`src/rtl/sdc_bram_pkg.sv`:
```
// -----------------------------------------------------------------------------
// sdc_bram_pkg
// Shared definitions for the port-A arbiter of the 32x64 descriptor/data BRAM:
//   - BRAM geometry (word width, address width)
//   - arbiter state encodings and the state enum built from them
//   - default lock timeout
//   - rr_pick: round-robin pick between the two requesters
// -----------------------------------------------------------------------------
package sdc_bram_pkg;

    localparam int BRAM_DW          = 64;
    localparam int BRAM_AW          = 5;
    localparam int LOCK_TIMEOUT_DEF = 64;

    localparam logic [1:0] ST_IDLE  = 2'd0;
    localparam logic [1:0] ST_LOCK0 = 2'd1;
    localparam logic [1:0] ST_LOCK1 = 2'd2;

    typedef enum logic [1:0] {
        ARB_IDLE  = ST_IDLE,
        ARB_LOCK0 = ST_LOCK0,
        ARB_LOCK1 = ST_LOCK1
    } arb_state_e;

    // Round-robin pick, returned as {gnt1, gnt0}. With both requesting, the
    // requester that did not win last time gets the port.
    function automatic logic [1:0] rr_pick(input logic req0,
                                           input logic req1,
                                           input logic last_gnt);
        logic [1:0] pick;
        pick = 2'b00;
        if (req0 && req1) begin
            pick = last_gnt ? 2'b01 : 2'b10;
        end else if (req0) begin
            pick = 2'b01;
        end else if (req1) begin
            pick = 2'b10;
        end else begin
            pick = 2'b00;
        end
        return pick;
    endfunction

endpackage

```
`src/rtl/sdc_lock_timer.sv`:
```
// -----------------------------------------------------------------------------
// sdc_lock_timer
// Counts how long a lock has been held. The counter is cleared while `clear`
// is high, advances by one each cycle `enable` is high, and saturates at its
// maximum instead of wrapping. `expire` is high in the cycle where the count
// has reached LIMIT-1 while enabled, i.e. in the LIMIT-th enabled cycle.
//
// Ports
//   clk     in  1  system clock
//   reset   in  1  asynchronous, active-high reset
//   clear   in  1  force count to zero
//   enable  in  1  count this cycle
//   expire  out 1  count == LIMIT-1 and enabled
// -----------------------------------------------------------------------------
module sdc_lock_timer #(
    parameter int LIMIT = 64
) (
    input  logic clk,
    input  logic reset,
    input  logic clear,
    input  logic enable,
    output logic expire
);

    localparam int              CW     = (LIMIT > 2) ? $clog2(LIMIT) : 1;
    localparam logic [CW-1:0]   ZERO_C = {CW{1'b0}};
    localparam logic [CW-1:0]   ONE_C  = CW'(1);
    localparam logic [CW-1:0]   SAT_C  = {CW{1'b1}};
    localparam logic [CW-1:0]   LAST_C = CW'(LIMIT - 1);

    logic [CW-1:0] count_r;

    // Saturating lock-hold counter.
    always_ff @(posedge clk or posedge reset) begin
        if (reset) begin
            count_r <= ZERO_C;
        end else if (clear) begin
            count_r <= ZERO_C;
        end else if (enable && (count_r != SAT_C)) begin
            count_r <= count_r + ONE_C;
        end else begin
            count_r <= count_r;
        end
    end

    // Expiry flag used by the arbiter in the same cycle.
    always_comb begin
        expire = 1'b0;
        if (enable && (count_r == LAST_C)) begin
            expire = 1'b1;
        end else begin
            expire = 1'b0;
        end
    end

endmodule

```
`src/rtl/sdc_bram_port_arbiter.sv`:
```
// -----------------------------------------------------------------------------
// sdc_bram_port_arbiter
// Shares port A of the 32x64 descriptor/data BRAM between the host register
// bus (requester 0) and the SD command/data engine (requester 1). Plain
// accesses alternate round-robin. A requester may set its lock with a request
// to keep the port for a read-modify-write; a lock held for LOCK_TIMEOUT
// cycles is broken, lock_err is raised and that requester's lock is ignored
// until it drops its lock line.
//
// Ports
//   clk, reset            clock, asynchronous active-high reset
//   req0/req1             access request, held until granted
//   lock0/lock1           keep ownership after this access (valid with req)
//   we0/we1               1 = write, 0 = read
//   addr0/addr1 [AW]      word address
//   wdata0/wdata1 [DW]    write data
//   gnt0/gnt1             combinational grant, access happens this cycle
//   rvalid0/rvalid1       registered, read data valid (read granted last cycle)
//   rdata0/rdata1 [DW]    BRAM read data broadcast, qualify with rvalid
//   ram_addr/ram_wdata/ram_wr   to BRAM port A
//   ram_rdata [DW]        from BRAM port A (1-cycle registered read)
//   clr_err               clears lock_err
//   lock_err              sticky, set on lock timeout
//   busy                  arbiter is in a locked state
// -----------------------------------------------------------------------------
module sdc_bram_port_arbiter
    import sdc_bram_pkg::*;
#(
    parameter int DW           = BRAM_DW,
    parameter int AW           = BRAM_AW,
    parameter int LOCK_TIMEOUT = LOCK_TIMEOUT_DEF
) (
    input  logic          clk,
    input  logic          reset,
    input  logic          req0,
    input  logic          req1,
    input  logic          lock0,
    input  logic          lock1,
    input  logic          we0,
    input  logic          we1,
    input  logic [AW-1:0] addr0,
    input  logic [AW-1:0] addr1,
    input  logic [DW-1:0] wdata0,
    input  logic [DW-1:0] wdata1,
    output logic          gnt0,
    output logic          gnt1,
    output logic          rvalid0,
    output logic          rvalid1,
    output logic [DW-1:0] rdata0,
    output logic [DW-1:0] rdata1,
    output logic [AW-1:0] ram_addr,
    output logic [DW-1:0] ram_wdata,
    output logic          ram_wr,
    input  logic [DW-1:0] ram_rdata,
    input  logic          clr_err,
    output logic          lock_err,
    output logic          busy
);

    arb_state_e  state_r;
    logic        last_gnt_r;     // 0: requester 0 won last, 1: requester 1
    logic        blk0_r;
    logic        blk1_r;
    logic        rvalid0_r;
    logic        rvalid1_r;
    logic        lock_err_r;

    logic [1:0]  pick_s;         // {gnt1, gnt0}
    logic        expire_s;
    logic        timeout0_s;
    logic        timeout1_s;
    logic        idle_s;

    // Lock-hold timer: held at zero in IDLE, counts every locked cycle.
    sdc_lock_timer #(
        .LIMIT  (LOCK_TIMEOUT)
    ) u_lock_timer (
        .clk    (clk),
        .reset  (reset),
        .clear  (idle_s),
        .enable (~idle_s),
        .expire (expire_s)
    );

    // State decode and forced-release detection for the current cycle.
    always_comb begin
        idle_s     = (state_r == ARB_IDLE);
        timeout0_s = 1'b0;
        timeout1_s = 1'b0;
        if ((state_r == ARB_LOCK0) && lock0 && expire_s) begin
            timeout0_s = 1'b1;
        end else if ((state_r == ARB_LOCK1) && lock1 && expire_s) begin
            timeout1_s = 1'b1;
        end else begin
            timeout0_s = 1'b0;
            timeout1_s = 1'b0;
        end
    end

    // Grant selection. A locked state only serves its owner; the other side
    // stalls until the state machine is back in IDLE.
    always_comb begin
        pick_s = 2'b00;
        if (reset) begin
            pick_s = 2'b00;
        end else begin
            case (state_r)
                ARB_IDLE:  pick_s = rr_pick(req0, req1, last_gnt_r);
                ARB_LOCK0: pick_s = {1'b0, req0};
                ARB_LOCK1: pick_s = {req1, 1'b0};
                default:   pick_s = 2'b00;
            endcase
        end
    end

    // Port-A mux. Without a grant the address/data follow requester 0 and the
    // write strobe stays low.
    always_comb begin
        ram_addr  = addr0;
        ram_wdata = wdata0;
        ram_wr    = 1'b0;
        if (pick_s[1]) begin
            ram_addr  = addr1;
            ram_wdata = wdata1;
            ram_wr    = we1;
        end else begin
            ram_addr  = addr0;
            ram_wdata = wdata0;
            ram_wr    = pick_s[0] & we0;
        end
    end

    // Arbiter FSM with round-robin pointer, lock blockers, error flag and
    // read-valid pipeline.
    always_ff @(posedge clk or posedge reset) begin
        if (reset) begin
            state_r    <= ARB_IDLE;
            last_gnt_r <= 1'b1;
            blk0_r     <= 1'b0;
            blk1_r     <= 1'b0;
            rvalid0_r  <= 1'b0;
            rvalid1_r  <= 1'b0;
            lock_err_r <= 1'b0;
        end else begin
            rvalid0_r <= pick_s[0] & ~we0;
            rvalid1_r <= pick_s[1] & ~we1;

            // A forced release hands the tie-break to the other requester.
            if (timeout0_s) begin
                last_gnt_r <= 1'b0;
            end else if (timeout1_s) begin
                last_gnt_r <= 1'b1;
            end else if (pick_s[0]) begin
                last_gnt_r <= 1'b0;
            end else if (pick_s[1]) begin
                last_gnt_r <= 1'b1;
            end else begin
                last_gnt_r <= last_gnt_r;
            end

            // Blockers hold until the owner lets go of its lock line.
            if (timeout0_s) begin
                blk0_r <= 1'b1;
            end else if (!lock0) begin
                blk0_r <= 1'b0;
            end else begin
                blk0_r <= blk0_r;
            end

            if (timeout1_s) begin
                blk1_r <= 1'b1;
            end else if (!lock1) begin
                blk1_r <= 1'b0;
            end else begin
                blk1_r <= blk1_r;
            end

            // A new timeout beats a simultaneous clear.
            if (timeout0_s || timeout1_s) begin
                lock_err_r <= 1'b1;
            end else if (clr_err) begin
                lock_err_r <= 1'b0;
            end else begin
                lock_err_r <= lock_err_r;
            end

            case (state_r)
                ARB_IDLE: begin
                    if (pick_s[0] && lock0 && !blk0_r) begin
                        state_r <= ARB_LOCK0;
                    end else if (pick_s[1] && lock1 && !blk1_r) begin
                        state_r <= ARB_LOCK1;
                    end else begin
                        state_r <= ARB_IDLE;
                    end
                end
                ARB_LOCK0: begin
                    if (!lock0 || expire_s) begin
                        state_r <= ARB_IDLE;
                    end else begin
                        state_r <= ARB_LOCK0;
                    end
                end
                ARB_LOCK1: begin
                    if (!lock1 || expire_s) begin
                        state_r <= ARB_IDLE;
                    end else begin
                        state_r <= ARB_LOCK1;
                    end
                end
                default: begin
                    state_r <= ARB_IDLE;
                end
            endcase
        end
    end

    assign gnt0     = pick_s[0];
    assign gnt1     = pick_s[1];
    assign rvalid0  = rvalid0_r;
    assign rvalid1  = rvalid1_r;
    assign rdata0   = ram_rdata;
    assign rdata1   = ram_rdata;
    assign lock_err = lock_err_r;
    assign busy     = (state_r != ARB_IDLE);

endmodule

```
`config.mk`:
```
export PLATFORM = ihp-sg13g2
export DESIGN_NAME = sdc_bram_port_arbiter
export DESIGN_NICKNAME = d
export VERILOG_FILES = /design/src/rtl/sdc_bram_pkg.sv /design/src/rtl/sdc_lock_timer.sv /design/src/rtl/sdc_bram_port_arbiter.sv
export SDC_FILE = /design/constraint.sdc
export NUM_CORES = 1
export LEC_CHECK = 0
export BUFFER_PORTS_ARGS = -buffer_cell sg13g2_buf_2
export CAP_MARGIN = 20
export CORE_ASPECT_RATIO = 1.2
export CORE_MARGIN = 20
export CORE_UTILIZATION = 33
export CTS_CLUSTER_SIZE = 6
export DETAILED_ROUTE_END_ITERATION = 6
export PLACE_DENSITY = 0.93
export SLEW_MARGIN = 20
export SYNTH_ARGS = -nofsm -noshare
export SYNTH_HDL_FRONTEND = slang
export SYNTH_SLANG_ARGS = --single-unit
```
`constraint.sdc`:
```
create_clock -name clk -period 2.67 [get_ports clk]
set_clock_uncertainty 0.05 [all_clocks]
set_input_delay 0 -clock clk [delete_from_list [all_inputs] [get_ports clk]]
set_output_delay 0 -clock clk [all_outputs]
set_load 0.05 [all_outputs]
```
`ihp-sg13g2_excerpts/config.mk`:
```
# From ihp-sg13g2/config.mk (excerpt)
# The design's config.mk overrides what is set with ?=.
export DONT_USE_CELLS += \
sg13g2_lgcp_1 \
sg13g2_sighold \
sg13g2_slgcp_1 \
sg13g2_dfrbp_2
export MIN_ROUTING_LAYER    ?= Metal2
export MAX_ROUTING_LAYER    ?= Metal5
```
`ihp-sg13g2_excerpts/tech.lef`:
```
# From ihp-sg13g2/lef/sg13g2_tech.lef (excerpt)
LAYER Metal2
  TYPE ROUTING ;
  DIRECTION VERTICAL ;
  PITCH 0.48 ;
  WIDTH 0.20 ;
END Metal2
LAYER Metal3
  TYPE ROUTING ;
  DIRECTION HORIZONTAL ;
  PITCH 0.42 ;
  WIDTH 0.20 ;
END Metal3
LAYER Metal4
  TYPE ROUTING ;
  DIRECTION VERTICAL ;
  PITCH 0.48 ;
  WIDTH 0.20 ;
END Metal4
LAYER Metal5
  TYPE ROUTING ;
  DIRECTION HORIZONTAL ;
  PITCH 0.42 ;
  WIDTH 0.20 ;
END Metal5
# From ihp-sg13g2/lef/sg13g2_stdcell.lef (excerpt)
SITE CoreSite
  CLASS CORE ;
  SIZE 0.48 BY 3.78 ;
END CoreSite
```
`ihp-sg13g2_excerpts/setRC.tcl`:
```
# From ihp-sg13g2/setRC.tcl (excerpt)
# kohm/um and pF/um, for estimates until the routed wires are extracted.
set_layer_rc -layer Metal2 -resistance 2.53519E-03 -capacitance 1.69121E-04
set_layer_rc -layer Metal3 -resistance 1.54329E-03 -capacitance 1.82832E-04
set_layer_rc -layer Metal4 -resistance 6.31424E-04 -capacitance 1.66454E-04
set_layer_rc -layer Metal5 -resistance 6.84051E-04 -capacitance 8.57431E-05
set_wire_rc -signal -resistance 2.07259E-03 -capacitance 1.73072E-04
set_wire_rc -clock -resistance 2.48603E-03 -capacitance 1.44812E-04
```
`ihp-sg13g2_excerpts/cells.lib`:
```
/* Excerpt of the cell library that the flow read, with its values unchanged. It holds, for a
   selection of cell families, the type with the most instances after synthesis of the first run.
   Some cells of the worst setup path after synthesis of the first run are included. Some of that
   path's arcs have their delay table, with only the index points near the path's slews and loads.
   Where several tables fit an arc's edges, the slowest sets its delay; tables that set no delay on
   this path are left out. The other tables are samples, cut to their first index points. Other
   cells, attributes and tables are omitted. */
/* ihp-sg13g2/lib/sg13g2_stdcell_typ_1p20V_25C.lib */
library (sg13g2_stdcell_typ_1p20V_25C) {
  delay_model : table_lookup;
  capacitive_load_unit (1,pf);
  leakage_power_unit : "1pW";
  time_unit : "1ns";
  voltage_unit : "1V";
  nom_temperature : 25;
  nom_voltage : 1.2;
  operating_conditions (sg13g2_stdcell_typ_1p20V_25C) {
    process : 1;
    temperature : 25;
    voltage : 1.2;
  }
  power_lut_template (POWER_7x7ds1) {
    variable_1 : input_transition_time;
    variable_2 : total_output_net_capacitance;
  }
  lu_table_template (TIMING_DELAY_7x7ds1) {
    variable_1 : input_net_transition;
    variable_2 : total_output_net_capacitance;
  }
  cell (sg13g2_a21o_1) {
    area : 12.7008;
    pin (X) {
      direction : "output";
      function : "((A1*A2)+B1)";
      max_capacitance : 0.3;
      timing () {
        related_pin : "B1";
        timing_sense : positive_unate;
        timing_type : combinational;
        when : "(A1 * !A2)";
        cell_rise (TIMING_DELAY_7x7ds1) {
          index_1 ("0.0186, 0.0966");
          index_2 ("0.0234, 0.039, 0.0648");
          values ( \
            "0.119182, 0.162454, 0.234033", \
            "0.154797, 0.198204, 0.269648" \
          );
        }
      }
    }
    pin (A1) {
      direction : "input";
      capacitance : 0.00271758;
    }
    pin (A2) {
      direction : "input";
      capacitance : 0.00280734;
    }
    pin (B1) {
      direction : "input";
      capacitance : 0.00263163;
    }
  }
  cell (sg13g2_a21oi_1) {
    area : 9.072;
    cell_leakage_power : 114.477;
    pin (Y) {
      direction : "output";
      function : "!((A1*A2)+B1)";
      max_capacitance : 0.3;
    }
    pin (A1) {
      direction : "input";
      capacitance : 0.00301392;
    }
    pin (A2) {
      direction : "input";
      capacitance : 0.00304949;
    }
    pin (B1) {
      direction : "input";
      capacitance : 0.00287829;
    }
  }
  cell (sg13g2_and2_1) {
    area : 9.072;
    pin (X) {
      direction : "output";
      function : "(A*B)";
      max_capacitance : 0.3;
      timing () {
        related_pin : "B";
        timing_sense : positive_unate;
        timing_type : combinational;
        cell_rise (TIMING_DELAY_7x7ds1) {
          index_1 ("0.174, 0.3294, 0.6408");
          index_2 ("0.001, 0.0234, 0.039");
          values ( \
            "0.12286, 0.19369, 0.237393", \
            "0.153264, 0.226618, 0.270243", \
            "0.194895, 0.275986, 0.319144" \
          );
        }
      }
    }
    pin (A) {
      direction : "input";
      capacitance : 0.00254256;
    }
    pin (B) {
      direction : "input";
      capacitance : 0.00253612;
    }
  }
  cell (sg13g2_and4_1) {
    area : 14.5152;
    pin (X) {
      direction : "output";
      function : "(A*B*C*D)";
      max_capacitance : 0.3;
      timing () {
        related_pin : "C";
        timing_sense : positive_unate;
        timing_type : combinational;
        cell_rise (TIMING_DELAY_7x7ds1) {
          index_1 ("0.174, 0.3294");
          index_2 ("0.039, 0.0648");
          values ( \
            "0.315775, 0.388469", \
            "0.353256, 0.42628" \
          );
        }
      }
    }
    pin (A) {
      direction : "input";
      capacitance : 0.00236977;
    }
    pin (B) {
      direction : "input";
      capacitance : 0.00249579;
    }
    pin (C) {
      direction : "input";
      capacitance : 0.00249119;
    }
    pin (D) {
      direction : "input";
      capacitance : 0.00249915;
    }
  }
  cell (sg13g2_buf_1) {
    area : 7.2576;
    cell_leakage_power : 110.317;
    pin (X) {
      direction : "output";
      function : "A";
      max_capacitance : 0.3;
      internal_power () {
        related_pin : "A";
        rise_power (POWER_7x7ds1) {
          index_1 ("0.0186, 0.0966, 0.174");
          index_2 ("0.001, 0.0234, 0.039");
          values ( \
            "0.00571442, 0.00612442, 0.00611389", \
            "0.00544305, 0.00577911, 0.00585591", \
            "0.00548104, 0.00572757, 0.00573619" \
          );
        }
      }
    }
    pin (A) {
      direction : "input";
      capacitance : 0.00226339;
    }
  }
  cell (sg13g2_dfrbpq_1) {
    area : 48.9888;
    cell_leakage_power : 510.516;
    pin (Q) {
      direction : "output";
      function : "IQ";
      max_capacitance : 0.3;
    }
    pin (CLK) {
      direction : "input";
      capacitance : 0.00276968;
    }
    pin (D) {
      direction : "input";
      capacitance : 0.00141962;
    }
    pin (RESET_B) {
      direction : "input";
      capacitance : 0.00508666;
    }
    ff (IQ,IQN) {
      clear : "RESET_B'";
      clocked_on : "CLK";
      next_state : "D";
    }
  }
  cell (sg13g2_inv_1) {
    area : 5.4432;
    pin (Y) {
      direction : "output";
      function : "!(A)";
      max_capacitance : 0.3;
      timing () {
        related_pin : "A";
        timing_sense : negative_unate;
        timing_type : combinational;
        cell_rise (TIMING_DELAY_7x7ds1) {
          index_1 ("0.0186, 0.0966");
          index_2 ("0.0648, 0.108");
          values ( \
            "0.199515, 0.318905", \
            "0.243951, 0.363448" \
          );
        }
      }
    }
    pin (A) {
      direction : "input";
      capacitance : 0.00286745;
    }
  }
  cell (sg13g2_mux2_1) {
    area : 18.144;
    cell_leakage_power : 246.339;
    pin (X) {
      direction : "output";
      function : "(!S*A0)+(S*A1)";
      max_capacitance : 0.3;
      internal_power () {
        related_pin : "S";
        rise_power (POWER_7x7ds1) {
          index_1 ("0.0186, 0.0966");
          index_2 ("0.001, 0.0234");
          values ( \
            "0.00907677, 0.00945737", \
            "0.00898543, 0.00934673" \
          );
        }
      }
    }
    pin (A0) {
      direction : "input";
      capacitance : 0.00278055;
    }
    pin (A1) {
      direction : "input";
      capacitance : 0.00288461;
    }
    pin (S) {
      direction : "input";
      capacitance : 0.00505031;
    }
  }
  cell (sg13g2_o21ai_1) {
    area : 9.072;
    cell_leakage_power : 126.64;
    pin (Y) {
      direction : "output";
      function : "!((A1+A2)*B1)";
      max_capacitance : 0.3;
    }
    pin (A1) {
      direction : "input";
      capacitance : 0.00337155;
    }
    pin (A2) {
      direction : "input";
      capacitance : 0.0033406;
    }
    pin (B1) {
      direction : "input";
      capacitance : 0.00320963;
    }
  }
}
```
# ---- Word level (Yosys, flattened, before mapping)
# Cells that the tools add are included.
dict set report op_classes {
  addsub 1
  mul 0
  div 0
  magnitude_cmp 0
  eq_ne 6
  n_shift 0
  muxes 30
  bitwise 6
  reduce_logical 23
}
# cell count
set op_table {}
lappend op_table {{64-bit 2-to-1 mux} 1}
lappend op_table {{1-bit 2-to-1 mux} 16}
lappend op_table {{2-bit 2-to-1 mux} 8}
lappend op_table {{6-bit 2-to-1 mux} 2}
lappend op_table {{2-bit case mux with 3 select lines} 2}
lappend op_table {{1-bit logical AND} 11}
lappend op_table {{6-bit by 1-bit adder with 6-bit output (second input constant)} 1}
lappend op_table {{6-bit == test (second input constant)} 1}
lappend op_table {{6-bit != test (second input constant)} 1}
lappend op_table {{2-bit nonzero test} 3}
lappend op_table {{5-bit 2-to-1 mux} 1}
lappend op_table {{1-bit zero test} 4}
lappend op_table {{2-bit by 1-bit != test with 1-bit output (second input constant)} 2}
lappend op_table {{4-bit nonzero test} 1}
lappend op_table {{1-bit bitwise AND} 3}
lappend op_table {{1-bit logical OR} 3}
lappend op_table {{1-bit NOT} 3}
lappend op_table {{2-bit by 1-bit == test with 1-bit output (second input constant)} 1}
lappend op_table {{2-bit == test (second input constant)} 1}
lappend op_table {{2-bit zero test} 1}
dict set report word_totals {
  ff_bits 14
  latch_bits 0
  ramBits 0
  rom_bits 0
  in_bits 211
  output_inout_bits 204
  wordCells 74
  memories 0
}

# ---- Depth between registers and ports, before layout
# Gate-level depths: netlist of the first run.
dict set report logic_depth {
  word_depth 10
  mapped_depth 6
  depth_no_buf 4
}

# ---- By module
# A second synthesis of the first run with hierarchy kept.
dict set report hier_totals {
  hier_cells 287
  hier_area_um2 3875.5
}
# module n_inst cells_per_inst area_per_inst_um2 seq_area_each_um2
set modules_own_cells {}
lappend modules_own_cells {sdc_bram_port_arbiter 1 254 3309.4 391.9}
lappend modules_own_cells {sdc_lock_timer 1 33 566.1 293.9}

# ---- Worst setup path before layout of the first run
# OpenSTA, ideal clock, no wires.
dict set report synth_path {
  path_kind {input-to-output}
  startpoint {in reset}
  endpoint {out ram_wr}
  arrival_ns 0.968
  t_required_ns 2.620
  setup_slack_ns 1.652
  cell_stages 4
  n_path_buf 0
  path_cell_list {inv_1 and4_1 and2_1 a21o_1}
}
dict set report synth_via {
  elab_chain_len 3
}
# item line_no
set synth_rtl {}
lappend synth_rtl {{start, declared} sdc_bram_port_arbiter.sv:34} ;# input logic reset,
lappend synth_rtl {{2-bit 2-to-1 mux} sdc_bram_port_arbiter.sv:104} ;# if (reset) begin
lappend synth_rtl {{named net gnt0} sdc_bram_port_arbiter.sv:45} ;# output logic gnt0,
lappend synth_rtl {{1-bit bitwise AND} sdc_bram_port_arbiter.sv:129} ;# ram_wr = pick_s[0] & we0;
lappend synth_rtl {{1-bit 2-to-1 mux} sdc_bram_port_arbiter.sv:122} ;# if (pick_s[1]) begin
lappend synth_rtl {{end, declared} sdc_bram_port_arbiter.sv:53} ;# output logic ram_wr,
# The timed path passes the listed nets, and every way through them passes these cells.

# ---- Final worst setup path of the first run
dict set report layout_path {
  startpoint {reg state_r[0]}
  endpoint {out ram_wdata[13]}
}
dict set report layout_via {
  elab_chain_len 4
  elab_cells_between_ends 6
  cone_classes {eq/ne (2); mux (3); reduce/logical (1)}
}
# item line_no
set layout_rtl {}
lappend layout_rtl {{start, declared} sdc_bram_port_arbiter.sv:60} ;# arb_state_e state_r;
lappend layout_rtl {{start signal, assigned} sdc_bram_port_arbiter.sv:137} ;# state_r <= ARB_IDLE;
lappend layout_rtl {{start signal, assigned} sdc_bram_port_arbiter.sv:190} ;# state_r <= ARB_LOCK0;
lappend layout_rtl {{start signal, assigned} sdc_bram_port_arbiter.sv:192} ;# state_r <= ARB_LOCK1;
lappend layout_rtl {{2-bit == test, or another cell as far along} sdc_bram_port_arbiter.sv:107} ;# case (state_r)
lappend layout_rtl {{2-bit case mux with 3 select lines *} sdc_bram_port_arbiter.sv:107}
lappend layout_rtl {{2-bit 2-to-1 mux *} sdc_bram_port_arbiter.sv:104}
lappend layout_rtl {{64-bit 2-to-1 mux *} sdc_bram_port_arbiter.sv:122}
lappend layout_rtl {{end, declared} sdc_bram_port_arbiter.sv:52} ;# output logic [DW-1:0] ram_wdata,
# Every way passes the cells marked *; elsewhere a longest branch is shown, timed or not.

# ---- Cells and area after synthesis of the first run, for the excerpt's cell types
# cell count total_area_um2
set synth_cell_usage {}
lappend synth_cell_usage {buf_1 128 929.0}
lappend synth_cell_usage {mux2_1 69 1251.9}
lappend synth_cell_usage {dfrbpq_1 14 685.8}
lappend synth_cell_usage {o21ai_1 8 72.6}
lappend synth_cell_usage {a21oi_1 7 63.5}
lappend synth_cell_usage {inv_1 7 38.1}
lappend synth_cell_usage {and2_1 4 36.3}
lappend synth_cell_usage {a21o_1 3 38.1}
lappend synth_cell_usage {and4_1 2 29.0}
lappend synth_cell_usage {{other types (17)} 31 580.6}
lappend synth_cell_usage {total 273 3725.0}

# ---- Slew, load and delay along the worst setup path after synthesis of the first run
# OpenSTA, ideal clock, no wires.
dict set report synth_path_start {
  path_kind {input-to-output}
  port_arrival_ns 0.0000
}
# cell pins edges in_slew_ns load_cap_pF arc_delay_ns out_arrival_ns
set synth_arcs {}
lappend synth_arcs {inv_1 {A to Y} {fall to rise} 0.0000 0.0739 0.2140 0.2140}
lappend synth_arcs {and4_1 {C to X} {rise to rise} 0.3033 0.0610 0.4091 0.6231}
lappend synth_arcs {and2_1 {B to X} {rise to rise} 0.2637 0.0027 0.1459 0.7690}
lappend synth_arcs {a21o_1 {B1 to X} {rise to rise} 0.0318 0.0500 0.1990 0.9680}
dict set report synth_path_end {
  arrival_ns 0.9680
  t_required_ns 2.6200
  setup_slack_ns 1.6520
}

==> results of run 1 <==
how the worst max path moves through the flow:
stage	slack (ns)	cells past startpoint	from	endpoint
4_1_cts	0.91	6	state_r[0]$_DFF_PP0_	ram_wdata[33]
5_1_grt	0.78	6	state_r[0]$_DFF_PP0_	ram_wdata[13]
3_3_place_gp	1.16	6	state_r[0]$_DFF_PP0_	ram_wdata[33]
3_5_place_dp	1.11	6	state_r[0]$_DFF_PP0_	ram_wdata[33]
2_1_floorplan	1.65	4	reset	ram_wr
6_report	0.89	6	state_r[0]$_DFF_PP0_	ram_wdata[13]
cell families after synthesis:
logic type,count (synthesis)
buffers and inverters,145
AO/OA/AOI/OAI,18
multiplexers,69
flip-flops,14
AND/OR/NAND/NOR,27
placed cells by master (no fill, tap or decap), drive strengths merged:
cell,n
nor3,3
nand2,1
buf,238
or2,1
nand3b,4
inv,7
and2,4
dlygate4sd3,69
a21oi,7
nand3,1
nor2b,2
nor2,5
o21ai,8
nand2b,2
a21o,3
dfrbpq,14
and4,2
and3,1
nand4,1
mux2,69
state kept, by name (all words and copies together), names as in the netlist:
signal	count
rvalid0	1
blk0_r	1
state_r	2
u_lock_timer.count_r	6
blk1_r	1
rvalid1	1
lock_err	1
last_gnt_r	1
layer usage:
layer   vias to the layer above  GRT usage [%]
Metal1                     1132              -
Metal2                     1287           30.0
Metal3                      115           19.1
Metal4                        4           1.10
Metal5                        -          0.181
through the flow:
step	worst slack (ns)	utilization [%]	hold slack [ns]	instances	total power [mW]
final	0.891	52.2	0.0408	442	1.12
after floorplan	1.65	-	0.00278	273	0.854
after CTS	0.906	52.2	0.0370	442	1.11
after detailed placement	1.11	41.5	-0.0497	370	0.793
after global routing	0.778	52.2	0.0493	442	1.16
after global placement	1.16	41.5	-0.0497	370	0.785
area by class of cell:
type                    instances  area, µm²
clock buffers                   3       43.5
fillers                       597       5230
inverters                       7       38.1
multi-input cells             114       1710
flip-flops and latches         14        686
repair buffers                304       3240
worst max-delay path, stage by stage (launching register included):
cell      delay (ns)
dfrbpq_1        0.21
nand2b_2        0.13
nor3_2          0.30
buf_1           0.27
buf_1           0.27
mux2_1          0.23
buf_2           0.15
power groups by stage:
stage | clock, mW | combinational, mW | sequential [mW]
finish | 0.0792 | 0.732 | 0.308
global route | 0.0907 | 0.759 | 0.308
CTS | 0.0827 | 0.723 | 0.307
detailed placement | 0 | 0.481 | 0.311
global placement | 0 | 0.475 | 0.310
floorplan | 0 | 0.543 | 0.312
what timing repair did:
action                    in CTS  in global routing
hold endpoints to repair     134                  0
setup buffers                  0                  0
hold buffers                  69                  0
resized for setup              0                  0
==> results.sh, run 1 <==
export IMPL_synth_compound_area_share_pct=4.68
export IMPL_switchingPower_mw=0.528
export IMPL_dp_hpwl_um=13300
export IMPL_gp_congestion=0.702
export IMPL_die_x_um=137
export IMPL_critPathCaptureType="primary output"
export IMPL_min_from="reset"
export IMPL_antenna_found_initial=0
export IMPL_insertion_delay_ns=0.17
export IMPL_start_util_pct=34.0
export IMPL_ios=415
export IMPL_synth_xor_area_share_pct=0
export IMPL_r2r_end="state_r[1]$_DFF_PP0_"
export IMPL_synthesis_nets=484
export IMPL_grt_pass1_vias=2704
export IMPL_r2r_slack_ns=1.44
export IMPL_route_metal4_wl_um=893
export IMPL_syn2layout_area_growth_pct=53.3
export IMPL_crit_arrival_ns=1.73
export IMPL_clk_path_buf_depth=2
export IMPL_rows=30
export IMPL_yosysTopAreaCellShare_pct=33.6
export IMPL_seqPwrFrac_pct=27.5
export IMPL_worst_r2r_cell_count=4
export IMPL_run_status="completed"
export IMPL_syn_inst=273
export IMPL_intPower_mw=0.590
export IMPL_synthDistinctLibCells=26
export IMPL_yosysMostFrequentCell="buf_1"
export IMPL_critPathRequiredTime_ns=2.62
export IMPL_metal3WireLength_um=8800
export IMPL_die_area_um2=21400
export IMPL_drv_cap=0
export IMPL_grt_overflow=0
export IMPL_wl_metal2_um=10300
export IMPL_reg2reg_from="state_r[0]$_DFF_PP0_"
export IMPL_fin_area_um2=5710
export IMPL_pwr_share_clk_pct=7.1
export IMPL_nNetsFinal=655
export IMPL_rsz0062_at_grt="false"
export IMPL_drive_gt1_share_pct=51.6
export IMPL_yosysTopAreaCell="mux2_1"
export IMPL_cts_buffers=3
export IMPL_synth_yosys_seq_area_share_pct=18.4
export IMPL_top_layer="Metal5"
export IMPL_htreeDepth=1
export IMPL_fmax_ghz=0.562
export IMPL_leakage_nw=388
export IMPL_cts_sinks=14
export IMPL_fin_crit_ns=1.78
export IMPL_drc_errors=0
export IMPL_synth_ff_latch_count=14
export IMPL_ys_flop_type="dfrbpq_1"
export IMPL_slew_limit_headroom_pct=80.9
export IMPL_hold_viol=0
export IMPL_ir_worst_vdd_mv=1.72
export IMPL_ys_top_cells_by_area="mux2_1, buf_1, dfrbpq_1"
export IMPL_place_area_um2=4540
export IMPL_pwr_density_cell_nw_per_um2=196
export IMPL_setup_violations_final=0
export IMPL_timing_final_max_slew_violations=0
export IMPL_synth_comb_area_leader="buffers and inverters"
export IMPL_die_h_um=156
export IMPL_via_count=2538
export IMPL_cts_tree="done"
export IMPL_grt_max_degree=9
export IMPL_grt_pass1_wl_um=26600
export IMPL_hp_class="input pin to register"
export IMPL_drv_fanout=0
export IMPL_netlist_area_um2=3720
export IMPL_dr_pass1_iters=4
export IMPL_synthMuxAreaShare_pct=33.6
export IMPL_drtIter0Drc=206
export IMPL_yosys_area_share_simple_pct=7.55
export IMPL_routed_wl_um=20100
export IMPL_switching_share_pct=47.2
export IMPL_finalSetupTns_ns=0
export IMPL_cts_clk_slew_worst_paths_ns=0.04
export IMPL_criticalPathCategory="register to primary output"
export IMPL_root_buffer="buf_4"
export IMPL_ys_top_cells_by_count="buf_1, mux2_1, dfrbpq_1"
export IMPL_vias_per_cell=5.74
export IMPL_hold_depth=3
export IMPL_num_antenna_cells=0
export IMPL_nWellTaps=0
export IMPL_startpoint_type="register"
export IMPL_yosysWarningCount=1
export IMPL_p_comb_share_pct=65.4
export IMPL_avgSynthCellArea_um2=13.6
export IMPL_numPortBuffers=222
export IMPL_ant_nets=0
export IMPL_period_share_pct=66.6
export IMPL_hold_path_end="last_gnt_r$_DFFE_PP1P_"
export IMPL_grtUsageTotal_pct=12.2
export IMPL_worst_pin_slew_ns=0.480
export IMPL_wire_per_inst_um=45.4
export IMPL_path_max_fanout=8
export IMPL_core_um2=10900
No activity file was read; power rests on OpenSTA's default activity.
==> inputs of run 2 (changes only) <==
--- a/config.mk
+++ b/config.mk
@@ -9,10 +9,10 @@
 export CAP_MARGIN = 20
 export CORE_ASPECT_RATIO = 1.2
 export CORE_MARGIN = 20
-export CORE_UTILIZATION = 33
+export CORE_UTILIZATION = 30
 export CTS_CLUSTER_SIZE = 6
 export DETAILED_ROUTE_END_ITERATION = 6
-export PLACE_DENSITY = 0.93
+export PLACE_DENSITY = 0.85
 export SLEW_MARGIN = 20
 export SYNTH_ARGS = -nofsm -noshare
 export SYNTH_HDL_FRONTEND = slang
==> constraint.sdc (replaced) <==
create_clock -name clk -period 1.8 [get_ports clk]
set_clock_uncertainty 0.05 [all_clocks]
set_input_delay 0 -clock clk [delete_from_list [all_inputs] [get_ports clk]]
set_output_delay 0 -clock clk [all_outputs]
set_load 0.05 [all_outputs]
==> run 2 against run 1 <==
Critical path depth is the same. Flip-flop and latch count is the same. Combinational power grew 48%. Setup slack lost 0.68 ns. Register-to-register slack lost 0.84 ns. Final area is essentially flat. Largest power group unchanged.
==> results.sh, run 2 (synthesis results as in run 1) <==
export IMPL_wl_metal2_um=10700
export IMPL_hp_class="input pin to register"
export IMPL_seqPwrFrac_pct=27.4
export IMPL_nNetsFinal=654
export IMPL_drtIter0Drc=122
export IMPL_drive_gt1_share_pct=53.1
export IMPL_cts_clk_slew_worst_paths_ns=0.05
export IMPL_pwr_share_clk_pct=7.5
export IMPL_path_delay_family="buffers and inverters"
export IMPL_multi_input_area_um2=1710
export IMPL_cts_tree="done"
export IMPL_routed_wl_um=20000
export IMPL_switchingPower_mw=0.787
export IMPL_cpMaxStageDelayCell="nor3_2"
export IMPL_via_count=2413
export IMPL_cts_buffers=3
export IMPL_die_x_um=142
export IMPL_grt_pass1_wl_um=25900
export IMPL_final_cells=441
export IMPL_die_h_um=162
export IMPL_path_cells="nand2b_2 > nor3_2 > buf_2 > buf_2 > mux2_1 > buf_2"
export IMPL_cp_common_cell="buf_2"
export IMPL_place_area_um2=4540
export IMPL_numPortBuffers=222
export IMPL_num_antenna_cells=0
export IMPL_cts_hold_buf=69
export IMPL_reg2reg_from="state_r[0]$_DFF_PP0_"
export IMPL_critPathCaptureType="primary output"
export IMPL_rsz0062_at_grt="false"
export IMPL_grt_max_degree=9
export IMPL_layout_commonest_cell="buf_2"
export IMPL_cts_resized_gates=0
export IMPL_largestRegisters="u_lock_timer.count_r x6, state_r x2"
export IMPL_r2r_slack_ns=0.60
export IMPL_run_status="completed"
export IMPL_ir_worst_vdd_mv=2.54
export IMPL_intPower_mw=0.877
export IMPL_largest_reg_flops=6
export IMPL_crit_arrival_ns=1.54
export IMPL_antenna_found_initial=0
export IMPL_fillers=687
export IMPL_cts_setup_buffers=0
export IMPL_top_layer="Metal4"
export IMPL_start_util_pct=31.4
export IMPL_metal3WireLength_um=8670
export IMPL_regArea_um2=686
export IMPL_gp_congestion=0.665
export IMPL_ant_nets=0
export IMPL_pwr_density_cell_nw_per_um2=291
export IMPL_drv_cap=0
export IMPL_layout_common_cells="buf_2, mux2_1, dlygate4sd3_1, dfrbpq_1, o21ai_1"
export IMPL_insertion_delay_ns=0.18
export IMPL_period_share_pct=88.5
export IMPL_die_area_um2=23000
export IMPL_root_buffer="buf_4"
export IMPL_path_max_fanout=8
export IMPL_rows=31
export IMPL_regMostFlops="u_lock_timer.count_r"
export IMPL_route_metal4_wl_um=602
export IMPL_critical_path_buf_inv_count=3
export IMPL_dr_pass1_iters=4
export IMPL_critPathRequiredTime_ns=1.75
export IMPL_grt_pass1_vias=2602
export IMPL_syn2layout_area_growth_pct=53.4
export IMPL_setup_violations_final=0
export IMPL_criticalPathCategory="register to primary output"
export IMPL_fin_crit_ns=1.59
export IMPL_htreeDepth=1
export IMPL_worst_pin_slew_ns=0.516
export IMPL_cts_sinks=14
export IMPL_slowest_delay_ns=0.27
export IMPL_ios=415
export IMPL_dp_hpwl_um=15300
export IMPL_fin_area_um2=5710
export IMPL_drc_errors=0
export IMPL_startpoint_type="register"
export IMPL_dp_cells=369
export IMPL_leakage_nw=444
export IMPL_nWellTaps=0
export IMPL_fmax_ghz=0.628
export IMPL_wire_per_inst_um=45.4
export IMPL_switching_share_pct=47.3
export IMPL_finalSetupTns_ns=0
export IMPL_core_um2=11900
export IMPL_timing_final_max_slew_violations=0
export IMPL_drv_fanout=0
export IMPL_clk_path_buf_depth=2
export IMPL_grtUsageTotal_pct=11.1
export IMPL_p_comb_share_pct=65.1
export IMPL_vias_per_cell=5.47
export IMPL_crit_start="state_r[0]$_DFF_PP0_"
export IMPL_grt_overflow=0
export IMPL_slew_limit_headroom_pct=79.4
export IMPL_hold_viol=0
export IMPL_min_from="reset"
run 2: changes by cell type in the layout (fill, tap and decap cells not counted):
cell	change
buf_1	-7
buf_2	+6
run 2: power by group through the flow:
| stage | registers (mW) | logic, mW | clock network, mW |
|---|---|---|---|
| final | 0.455 | 1.08 | 0.125 |
| after global routing | 0.456 | 1.12 | 0.137 |
| after floorplan | 0.462 | 0.805 | 0 |
| after global placement | 0.460 | 0.705 | 0 |
| after CTS | 0.455 | 1.09 | 0.126 |
| after detailed placement | 0.461 | 0.716 | 0 |
run 2: worst paths after layout:
check / end / cells after the start
setup / recovery: ram_wdata[5] / 6
hold / removal: last_gnt_r$_DFFE_PP1P_ / 3
setup reg to reg: rvalid1$_DFF_PP0_ / 4
hold reg to reg: blk0_r$_DFFE_PP0P_ / 2
max in group asynchronous: u_lock_timer.count_r[1]$_DFFE_PP0P_ / 3
min in group asynchronous: last_gnt_r$_DFFE_PP1P_ / 2
run 2: worst register-to-register path, stage by stage (launching register included):
cell and delay (ns):
dfrbpq_1 0.21, nand2b_2 0.13, nor3_2 0.27, buf_1 0.28, nor2b_1 0.15
run 2: metrics by stage:
| stage | utilization, % | hold WS, ns | total power, mW | worst slack (ns) |
|---|---|---|---|---|
| floorplan | - | 0.00278 | 1.27 | 0.782 |
| global placement | 38.3 | -0.0497 | 1.16 | 0.445 |
| detailed placement | 38.3 | -0.0497 | 1.18 | 0.397 |
| CTS | 48.1 | 0.0181 | 1.67 | 0.188 |
| global route | 48.1 | 0.0426 | 1.72 | 0.0900 |
| finish | 48.1 | 0.0226 | 1.66 | 0.208 |
run 2: final cells by class:
| class | count | area share [%] |
|---|---|---|
| clock buffer | 3 | 0.762 |
| inverter | 7 | 0.667 |
| multi-input combinational | 114 | 29.9 |
| sequential | 14 | 12.0 |
| timing repair buffer | 303 | 56.7 |
run 2: per-layer routing:
| metal | vias up | track usage (%) |
|---|---|---|
| Metal2 | 1181 | 27.6 |
| Metal5 | - | 0 |
| Metal1 | 1137 | - |
| Metal3 | 95 | 17.7 |
| Metal4 | 0 | 0.243 |
==> inputs of run 3 (changes only) <==
--- a/config.mk
+++ b/config.mk
@@ -8,7 +8,7 @@
 export BUFFER_PORTS_ARGS = -buffer_cell sg13g2_buf_2
 export CAP_MARGIN = 20
 export CORE_ASPECT_RATIO = 1.2
-export CORE_MARGIN = 20
+export CORE_MARGIN = 35
 export CORE_UTILIZATION = 30
 export CTS_CLUSTER_SIZE = 6
 export DETAILED_ROUTE_END_ITERATION = 6
==> run 3 against run 2 <==
Count of clock-buffer cells in the layout unchanged. Largest power group unchanged. Highest routed layer is now Metal5. Power up 1.7%. Critical path depth unchanged. Hold slack better by 0.045 ns. Global-route usage down 1.1 points. Clock power about the same. Critical path type unchanged.
==> results.sh, run 3 (synthesis results as in run 1) <==
export IMPL_run_status="completed"
export IMPL_drive_gt1_share_pct=52.9
export IMPL_via_count=2567
export IMPL_period_share_pct=85.7
export IMPL_routed_wl_um=26100
export IMPL_r2r_end="last_gnt_r$_DFFE_PP1P_"
export IMPL_antenna_found_initial=0
export IMPL_endpoint="ram_wdata[45]"
export IMPL_top_usage_layer="Metal2"
export IMPL_syn2layout_area_growth_pct=55.2
export IMPL_crit_arrival_ns=1.49
export IMPL_dp_hpwl_um=17300
export IMPL_layout_common_cells="buf_2, mux2_1, dlygate4sd3_1, dfrbpq_1, buf_1"
export IMPL_cts_sinks=14
export IMPL_largestRegisters="u_lock_timer.count_r x6, state_r x2"
export IMPL_finalSetupTns_ns=0
export IMPL_worst_r2r_cell_count=4
export IMPL_die_h_um=192
export IMPL_path_max_fanout=6
export IMPL_start_util_pct=31.4
export IMPL_cts_clk_slew_worst_paths_ns=0.05
export IMPL_cpMaxStageDelayCell="nor3_2"
export IMPL_cts_setup_buffers=0
export IMPL_rsz0062_at_grt="false"
export IMPL_path_cells="nand2b_2 > nor3_2 > buf_8 > buf_1 > mux2_1 > buf_2"
export IMPL_root_buffer="buf_4"
export IMPL_ant_nets=0
export IMPL_grtUsageTotal_pct=10.0
export IMPL_use_metal4_pct=1.05
export IMPL_htreeDepth=1
export IMPL_core_um2=11900
export IMPL_path_delay_family="buffers and inverters"
export IMPL_drv_fanout=0
export IMPL_hp_class="input pin to register"
export IMPL_grt_overflow=0
export IMPL_nNetsFinal=659
export IMPL_leakage_nw=447
export IMPL_setup_violations_final=0
export IMPL_cts_resized_gates=0
export IMPL_grt_max_degree=9
export IMPL_path_depth=6
export IMPL_grt_pass1_wl_um=32000
export IMPL_die_area_um2=33000
export IMPL_reg2reg_from="u_lock_timer.count_r[0]$_DFFE_PP0P_"
export IMPL_ios=415
export IMPL_vias_per_cell=5.76
export IMPL_insertion_delay_ns=0.17
export IMPL_regMostFlops="u_lock_timer.count_r"
export IMPL_num_antenna_cells=0
export IMPL_slowest_delay_ns=0.24
export IMPL_critPathRequiredTime_ns=1.75
export IMPL_pwr_density_cell_nw_per_um2=293
export IMPL_criticalPathCategory="register to primary output"
export IMPL_hold_depth=3
export IMPL_startpoint_type="register"
export IMPL_nWellTaps=0
export IMPL_drtIter0Drc=240
export IMPL_fmax_ghz=0.648
export IMPL_rows=31
export IMPL_largest_reg_flops=6
export IMPL_critPathCaptureType="primary output"
export IMPL_drc_errors=0
export IMPL_worst_pin_slew_ns=0.504
export IMPL_critical_path_buf_inv_count=3
export IMPL_crit_start="state_r[0]$_DFF_PP0_"
export IMPL_grt_util_metal2_pct=24.9
export IMPL_fin_crit_ns=1.54
export IMPL_ir_worst_vdd_mv=2.04
export IMPL_die_x_um=172
export IMPL_numPortBuffers=222
export IMPL_clk_path_buf_depth=2
export IMPL_timing_final_max_slew_violations=0
export IMPL_drv_cap=0
export IMPL_slew_limit_headroom_pct=79.9
export IMPL_grt_use_metal3_pct=14.7
export IMPL_r2r_slack_ns=0.65
export IMPL_grt_pass1_vias=2747
export IMPL_cts_buffers=3
export IMPL_cts_tree="done"
export IMPL_dr_pass1_iters=4
export IMPL_layout_commonest_cell="buf_2"
export IMPL_gp_congestion=0.664
export IMPL_final_util_pct=48.7
export IMPL_wire_per_inst_um=58.6
export IMPL_hold_viol=0
==> run 3: cell count changes in the layout (fill, tap and decap cells not counted) <==
cell   before  now
buf_8       0    2
buf_1       6    9
==> run 3: worst min path at each step <==
stage | end | slack (ns) | from
after floorplan | rvalid0$_DFF_PP0_ | 0.003 | we0
after global placement | rdata0[25] | -0.05 | ram_rdata[25]
after detailed placement | rdata0[25] | -0.05 | ram_rdata[25]
after CTS | last_gnt_r$_DFFE_PP1P_ | 0.07 | reset
after global routing | last_gnt_r$_DFFE_PP1P_ | 0.08 | reset
final | last_gnt_r$_DFFE_PP1P_ | 0.07 | reset
==> run 3: power by group <==
part	internal (mW)	switching, mW
clock	0.0615	0.0620
combinational	0.380	0.732
sequential	0.445	0.0119
==> run 3: what timing repair did <==
item / CTS / global route
hold buffers: 69 / 0
hold endpoints to repair: 134 / 0
setup endpoints to repair: 0 / 0
==> run 3: cell type report <==
| cell class | count | area [µm²] |
|---|---|---|
| fill | 661 | 6090 |
| timing repair buffer | 308 | 3310 |
| multi-input combinational | 114 | 1710 |
| sequential | 14 | 686 |
| clock buffer | 3 | 43.5 |
| inverter | 7 | 38.1 |
==> run 3: routing by layer <==
metal | up-vias | share of wire [%] | routed length [µm]
Metal1 | 1139 | - | -
Metal5 | - | 1.1 | 283
Metal4 | 16 | 3.5 | 911
Metal3 | 111 | 40 | 10500
Metal2 | 1301 | 55 | 14400
==> run 3: stage by stage <==
stage / area [µm²] / std cells / setup WS (ns) / total power, mW / hold slack (ns)
after floorplan: 3720 / 273 / 0.782 / 1.27 / 0.00278
after global routing: 5780 / 446 / 0.161 / 1.74 / 0.0828
final: 5780 / 446 / 0.257 / 1.69 / 0.0674
after CTS: 5780 / 446 / 0.306 / 1.69 / 0.0696
after detailed placement: 4610 / 374 / 0.513 / 1.20 / -0.0497
after global placement: 4610 / 374 / 0.561 / 1.19 / -0.0497
==> run 3: tightest hold or removal path, stage by stage <==
cell	delay, ns
buf_2	0.08
o21ai_1	0.11
o21ai_1	0.06
